File: src/rtl/rx_block_sync_if.sv
// Gearbox-to-block-sync link: sync header with its qualifier in one direction,
// block lock and the bit-slip request in the other.
interface rx_block_sync_if #(
  parameter int HDR_WIDTH = 2
);
  logic [HDR_WIDTH-1:0] i_rx_hdr;
  logic                 i_rx_hdr_valid;
  logic                 o_block_lock;
  logic                 o_slip;

  modport master (
    output i_rx_hdr,
    output i_rx_hdr_valid,
    input  o_block_lock,
    input  o_slip
  );

  modport slave (
    input  i_rx_hdr,
    input  i_rx_hdr_valid,
    output o_block_lock,
    output o_slip
  );
endinterface

File: src/rtl/rx_block_sync.sv
// 64b/66b block-lock state machine: counts good and bad sync headers per window,
// then either declares lock or asks the gearbox to slip one bit and re-test.
module rx_block_sync #(
  parameter int HDR_WIDTH      = 2,
  parameter int SH_CNT_MAX     = 64,
  parameter int SH_INVALID_MAX = 16,
  parameter int SLIP_WAIT      = 8
) (
  input  logic            i_clk,
  input  logic            i_reset_n,
  rx_block_sync_if.slave  rx
);

  localparam int CNT_W  = $clog2(SH_CNT_MAX + 1);
  localparam int INV_W  = $clog2(SH_INVALID_MAX + 1);
  localparam int WAIT_W = $clog2(SLIP_WAIT + 1);

  typedef enum logic [1:0] {
    ST_COUNT,
    ST_SLIP,
    ST_WAIT
  } state_t;

  state_t            state, state_n;
  logic [CNT_W-1:0]  sh_cnt, sh_cnt_n, sh_cnt_inc;
  logic [INV_W-1:0]  sh_inv_cnt, sh_inv_cnt_n, sh_inv_cnt_inc;
  logic [WAIT_W-1:0] wait_cnt, wait_cnt_n;
  logic              block_lock, block_lock_n;
  logic              slip, slip_n;
  logic              hdr_ok;

  always_ff @(posedge i_clk) begin
    if (!i_reset_n) begin
      state      <= ST_COUNT;
      sh_cnt     <= '0;
      sh_inv_cnt <= '0;
      wait_cnt   <= '0;
      block_lock <= 1'b0;
      slip       <= 1'b0;
    end else begin
      state      <= state_n;
      sh_cnt     <= sh_cnt_n;
      sh_inv_cnt <= sh_inv_cnt_n;
      wait_cnt   <= wait_cnt_n;
      block_lock <= block_lock_n;
      slip       <= slip_n;
    end
  end

  always_comb begin
    state_n        = state;
    sh_cnt_n       = sh_cnt;
    sh_inv_cnt_n   = sh_inv_cnt;
    wait_cnt_n     = wait_cnt;
    block_lock_n   = block_lock;
    slip_n         = 1'b0;
    hdr_ok         = (rx.i_rx_hdr == HDR_WIDTH'(1)) || (rx.i_rx_hdr == HDR_WIDTH'(2));
    sh_cnt_inc     = sh_cnt + CNT_W'(1);
    sh_inv_cnt_inc = sh_inv_cnt + INV_W'(!hdr_ok);

    case (state)
      ST_COUNT: begin
        if (rx.i_rx_hdr_valid) begin
          sh_cnt_n     = sh_cnt_inc;
          sh_inv_cnt_n = sh_inv_cnt_inc;
          if (!block_lock) begin
            if (!hdr_ok) begin
              state_n      = ST_SLIP;
              slip_n       = 1'b1;
              sh_cnt_n     = '0;
              sh_inv_cnt_n = '0;
            end else if (sh_cnt_inc == CNT_W'(SH_CNT_MAX)) begin
              block_lock_n = 1'b1;
              sh_cnt_n     = '0;
              sh_inv_cnt_n = '0;
            end
          end else begin
            // Loss of lock is checked first so it wins on the last header of a window.
            if (!hdr_ok && (sh_inv_cnt_inc == INV_W'(SH_INVALID_MAX))) begin
              block_lock_n = 1'b0;
              state_n      = ST_SLIP;
              slip_n       = 1'b1;
              sh_cnt_n     = '0;
              sh_inv_cnt_n = '0;
            end else if (sh_cnt_inc == CNT_W'(SH_CNT_MAX)) begin
              sh_cnt_n     = '0;
              sh_inv_cnt_n = '0;
            end
          end
        end
      end

      ST_SLIP: begin
        state_n    = ST_WAIT;
        wait_cnt_n = '0;
      end

      ST_WAIT: begin
        if (wait_cnt == WAIT_W'(SLIP_WAIT - 1)) begin
          state_n    = ST_COUNT;
          wait_cnt_n = '0;
        end else begin
          wait_cnt_n = wait_cnt + WAIT_W'(1);
        end
      end

      default: begin
        state_n = ST_COUNT;
      end
    endcase
  end

  assign rx.o_block_lock = block_lock;
  assign rx.o_slip       = slip;

endmodule

File: src/flat_wrapper.sv
// flat-port wrapper written by rule: the top's interface ports become plain ports
module rx_block_sync_flat 
#(
  parameter int HDR_WIDTH      = 2,
  parameter int SH_CNT_MAX     = 64,
  parameter int SH_INVALID_MAX = 16,
  parameter int SLIP_WAIT      = 8
)
  (i_clk, i_reset_n, rx_i_rx_hdr, rx_i_rx_hdr_valid, rx_o_block_lock, rx_o_slip);
  rx_block_sync_if #(.HDR_WIDTH(HDR_WIDTH)) rx_i ();
  input  logic i_clk;
  input  logic i_reset_n;
  input wire logic [$bits(rx_i.i_rx_hdr)-1:0] rx_i_rx_hdr;
  input wire logic [$bits(rx_i.i_rx_hdr_valid)-1:0] rx_i_rx_hdr_valid;
  output wire logic [$bits(rx_i.o_block_lock)-1:0] rx_o_block_lock;
  output wire logic [$bits(rx_i.o_slip)-1:0] rx_o_slip;
  assign rx_i.i_rx_hdr = rx_i_rx_hdr;
  assign rx_i.i_rx_hdr_valid = rx_i_rx_hdr_valid;
  assign rx_o_block_lock = rx_i.o_block_lock;
  assign rx_o_slip = rx_i.o_slip;
  rx_block_sync #(.HDR_WIDTH(HDR_WIDTH), .SH_CNT_MAX(SH_CNT_MAX), .SH_INVALID_MAX(SH_INVALID_MAX), .SLIP_WAIT(SLIP_WAIT)) u_core (.i_clk(i_clk), .i_reset_n(i_reset_n), .rx(rx_i));
endmodule
File: config.mk
export PLATFORM = ihp-sg13g2
export DESIGN_NAME = rx_block_sync_flat
export DESIGN_NICKNAME = d
export VERILOG_FILES = /design/src/rtl/rx_block_sync_if.sv /design/src/rtl/rx_block_sync.sv /design/src/flat_wrapper.sv
export SDC_FILE = /design/constraint.sdc
export NUM_CORES = 1
export LEC_CHECK = 0
export ABC_CLOCK_PERIOD_IN_PS = 2500
export BUFFER_PORTS_ARGS = -buffer_cell sg13g2_buf_4
export CAP_MARGIN = 15
export CORE_AREA = 18 18 81 84
export CTS_CLUSTER_DIAMETER = 50
export DETAILED_ROUTE_END_ITERATION = 10
export DIE_AREA = 0 0 99 102
export PLACE_DENSITY = 0.77
export SYNTH_ARGS = -nofsm -noshare
export SYNTH_HDL_FRONTEND = slang
export SYNTH_SLANG_ARGS = --single-unit
File: constraint.sdc
create_clock -name i_clk -period 2.5 [get_ports i_clk]
set_input_delay 0.5 -clock i_clk [delete_from_list [all_inputs] [get_ports i_clk]]
set_output_delay 0.5 -clock i_clk [all_outputs]
set_load 0.1 [all_outputs]
* Word level (Yosys, flattened, before mapping)
Cells that the tools add are included.
** Operators by class
- $add $sub $neg :: 3
- Eq/ne operators :: 11
- Mux-type cells :: 23
- Reduce and logical (&&, ||, !) cells :: 8
** Operators with widths (count)
- $mux 7 :: 4
- $mux 5 :: 4
- $mux 2 :: 5
- $pmux 4 s2 :: 1
- $add 7x1->7 const B :: 1
- $eq 7x7->1 const B :: 1
- $mux 1 :: 7
- $pmux 2 s3 :: 1
- $add 5x1->5 :: 1
- $eq 5x5->1 const B :: 1
- $add 4x1->4 const B :: 1
- $eq 2x1->1 const B :: 2
- $eq 2x2->1 const B :: 2
- $eq 4x3->1 const B :: 1
- $mux 4 :: 1
- $reduce_and 4->1 :: 1
- $ne 3x2->1 const B :: 1
- $ne 3x3->1 const B :: 1
- $reduce_and 3->1 :: 1
- $logic_not 2->1 :: 1
- $ne 2x1->1 const B :: 1
- $ne 2x2->1 const B :: 1
- $reduce_and 2->1 :: 1
- $reduce_bool 2->1 :: 1
- other kinds (3) :: 3
** Word-level totals
- Register bits :: 20
- Input port bits :: 5
- Output and inout port bits :: 2
- Logic and storage cells :: 51

* Longest topological paths before layout
- Word-level depth :: 10
- Mapped depth :: 5
- Depth with buffers taken out :: 4

* Worst setup path after synthesis
Ideal clock, no wire load.
- Kind :: input to register
- Start :: in rx_i_rx_hdr[0]
- End :: reg u_core.sh_cnt[1]
- Setup time :: 0.129 ns
- Arrival time :: 1.045 ns
- Setup slack :: 1.326 ns
- Stages on the path :: 4
- Buffers on the path :: 0
- Path through :: xnor2_1 > nand3_1 > o21ai_1 > nor2_1
** Between the ends
- Cells in the longest elaborated chain, start to end :: 8
- Elaborated cells between the ends (all ways) :: 10
- Those cells by class :: 1 x add/sub; 3 x eq/ne; 3 x mux; 3 x reduce/logical
** Ends and longest elaborated chain
- from (decl) :: RTL line flat_wrapper.sv:13 : input wire logic [$bits(rx_i.i_rx_hdr)-1:0] rx_i_rx_hdr;
- $eq 2x1->1 / $eq 2x2->1 (equally long branches) :: RTL line rx_block_sync.sv:57 : hdr_ok = (rx.i_rx_hdr == HDR_WIDTH'(1)) || (rx.i_rx_hdr == HDR_WIDTH'(2));
- $logic_or 1x1->1 * :: RTL line rx_block_sync.sv:57
- $logic_not 1->1 :: RTL line rx_block_sync.sv:59, rx_block_sync.sv:79
- $add 5x1->5 :: RTL line rx_block_sync.sv:59 : sh_inv_cnt_inc = sh_inv_cnt + INV_W'(!hdr_ok);
- $eq 5x5->1 :: RTL line rx_block_sync.sv:79 : if (!hdr_ok && (sh_inv_cnt_inc == INV_W'(SH_INVALID_MAX))) begin
- $logic_and 1x1->1 :: RTL line rx_block_sync.sv:79
- $mux 7 :: RTL line rx_block_sync.sv:79
- $mux 7 * :: RTL line rx_block_sync.sv:66 : if (!block_lock) begin
- to (signal assigned) :: RTL line rx_block_sync.sv:42 : sh_cnt <= sh_cnt_n;
- to (decl) :: RTL line rx_block_sync.sv:25 : logic [CNT_W-1:0] sh_cnt, sh_cnt_n, sh_cnt_inc;
Mark *: on every way between the ends. The rest lies on a longest branch, timed or not.
A chain may end at the register's enable or synchronous reset.

* Worst setup path after layout
- Start :: in rx_i_rx_hdr[0]
- End :: reg u_core.sh_cnt[3]
Same word-level chain as after synthesis.

==> qor.csv <==
stage,metric,value,unit
logic_synthesis,yosysTopAreaCell,dfrbpq_1,
critical_path,path_class,in2reg,
clocking,clock_latency,0.20,ns
logic_synthesis,synth_cells,115,
sta,tns,0,ns
floorplan,die_height,102,µm
floorplan,nWellTaps,0,
grt,overflow,0,
clocking,cts_setup_buffers,0,
floorplan,top_level_ports,7,
logic_synthesis,synth_area_leaders,"dfrbpq_1, o21ai_1, a21oi_1",
logic_synthesis,netlist.area_leader.share,50.99,%
clocking,cts.clk_slew.worst_paths,0.05,ns
logic_synthesis,yosys-top-cells-count,"dfrbpq_1, o21ai_1, a21oi_1, nand3_1",
clocking,cts_max_level,2,
finish,fin_nets,152,
sta,whs,0.2874,ns
route,dr_wl_metal4,46,µm
sta,min_period,1.218,ns
route,metal3WireLength,1.155,mm
critical_path,startpoint_type,input pin,
sta,worst_pin_slew,0.3564,ns
logic_synthesis,ys_warn_count,1,
power,power_density,276.2,nW/µm²
logic_synthesis,synth_compound_area_share,11.33,%
finish,stdcell_area,2159,µm²
route,wl_metal2,1.748,mm
finish,multi_input_area,834.6,µm²
clocking,root_buffer,buf_2,
critical_path,cp.arrival,1.29,ns
logic_synthesis,yosys-mux-area-fraction,0,%
route,firstDrtPassIters,4,
sta,fin_crit_sh,48.71,%
logic_synthesis,ys_seq_area_share,50.99,%
clocking,ctsLongestPathBuffers,2,
route,drc,0,
sta,relSlewSlack,85.79,%
logic_synthesis,synth_area_per_cell,16.71,µm²
floorplan,die_x,99,µm
critical_path,worstPathMaxFanout,7,
clocking,post_cts_resized,0,
route,vias,841,
sta,setup_viol,0,
grt,grt_pass1_vias,843,
sta,hold_viol_final,0,
finish,drive_gt1_share,9.655,%
grt,grtUsageTotal,4.516,%
sta,clock_skew,0.005799,ns
logic_synthesis,synth_comb_area_leader,simple AND/OR/NAND/NOR gates,
clocking,postCtsHoldBufs,0,
min_path,hold_path_class,reg2reg,
floorplan,num_rows,17,
route,viasPerCell,5.800,
sta,rsz0062_at_grt,false,
finish,regArea,979.8,µm²
finish,area_growth_syn_to_layout,12.37,%
floorplan,dieArea,10100,µm²
critical_path,crit_path_end_kind,register,
place,place_congestion,0.4510,
sta,fanout_violations,0,
floorplan,initial_core_util,47.92,%
grt,grt_pass1_wl,4.924,mm
sta,maxSlewViolCount,0,
route,wl_per_cell,20.35,µm
route,wirelength,2.951,mm
finish,fill_cells,239,
critical_path,cp.required,2.57,ns
logic_synthesis,synthXorXnorAreaFrac,6.799,%
grt,grt_max_degree,9,
clocking,cts.sinks,20,
logic_synthesis,yosysMostFrequentCell,dfrbpq_1,
finish,diodes,0,
place,dpl-instance-area,2114,µm²
status,status,"finished, final reports clean",
power,irDropWorstVdd,0.002445,V
place,hpwl,2.241,mm
job,cap_violations,0,
grt,antenna_found_initial,0,
route,drt_iter0_drc,52,
logic_synthesis,synth_area,1921,µm²
logic_synthesis,synth_cell_types,26,
floorplan,core-area,4010,µm²
logic_synthesis,synthFlopType,dfrbpq_1,
logic_synthesis,synth-simple-area-share,25.31,%
sta,max_freq,0.8211,GHz
logic_synthesis,ys_ff_latch,20,
clocking,cts_tree,built,
clocking,cts_buffers,5,
route,postRouteAntennaNets,0,
place,portBuffers,6,
power,leakagePower,120.5,nW
[flip-flops by register name, summed over array words and instances (netlist names)]
signal                  cells
u_core.sh_cnt               7
u_core.sh_inv_cnt           5
u_core.wait_cnt             4
u_core.state                2
u_core.rx.o_block_lock      1
u_core.rx.o_slip            1
[worst max-delay path, stage by stage]
cell,delay (ns)
buf_4,0.07
xnor2_1,0.13
nand3_1,0.15
o21ai_1,0.33
nor2_1,0.10
[logic make-up after synthesis]
group / after synthesis
other: 1
AOI/OAI and AO/OA: 23
and+or+nand+nor: 51
xor gates and xnor gates: 9
DFF: 20
buffers and inverters: 11
[area by class of cell]
cell class,count,area share [%]
timing repair buffer,10,5.378
tie,20,6.723
multi-input combinational,83,38.66
sequential,20,45.38
clock buffer,5,2.101
inverter,7,1.765
[metrics by stage]
stage | setup WS, ns | total power, mW | instances | util (%)
after floorplan | 1.326 | 0.4846 | 134 | -
after global routing | 1.177 | 0.6166 | 145 | 53.85
final | 1.282 | 0.5964 | 145 | 53.85
after CTS | 1.274 | 0.5976 | 145 | 53.85
after detailed placement | 1.068 | 0.4949 | 140 | 52.71
after global placement | 1.130 | 0.4927 | 140 | 52.71
[where the power goes]
part           switching [mW]  internal (mW)  total (mW)
Combinational          0.0284         0.0152      0.0436
Clock                  0.0680         0.0398       0.108
Sequential            0.00499          0.440       0.445
Total                   0.101          0.495       0.596
[cell usage in the layout (no fill, tap or decap), drive strengths merged, types with 5 or more instances in the layout]
cell type,count
nor2,6
nand3,9
inv,7
tiehi,20
xnor2,6
a21oi,11
nor3,7
dfrbpq,20
buf,15
nor4,6
nand2b,5
o21ai,11
nand2,6
[worst paths after layout]
| check | startpoint | endpoint | slack, ns | cells after the start |
|---|---|---|---|---|
| worst max-delay path | rx_i_rx_hdr[0] | u_core.sh_cnt[3]$_SDFFE_PN0P_ | 1.28 | 5 |
| worst min-delay path | u_core.sh_cnt[6]$_SDFFE_PN0P_ | u_core.sh_cnt[6]$_SDFFE_PN0P_ | 0.29 | 2 |
| worst max register to register | u_core.sh_inv_cnt[1]$_SDFFE_PN0P_ | u_core.sh_cnt[3]$_SDFFE_PN0P_ | 1.37 | 4 |
| worst min register to register | u_core.sh_cnt[6]$_SDFFE_PN0P_ | u_core.sh_cnt[6]$_SDFFE_PN0P_ | 0.29 | 2 |
[per-layer routing]
| metal | up-vias | track usage [%] | share of wire [%] |
|---|---|---|---|
| Metal5 | - | 0 | 0 |
| Metal2 | 377 | 11.85 | 59 |
| Metal1 | 456 | - | - |
| Metal4 | 0 | 0.1881 | 1.6 |
| Metal3 | 8 | 6.577 | 39 |
Note: power is estimated with default switching activity, not from simulation.
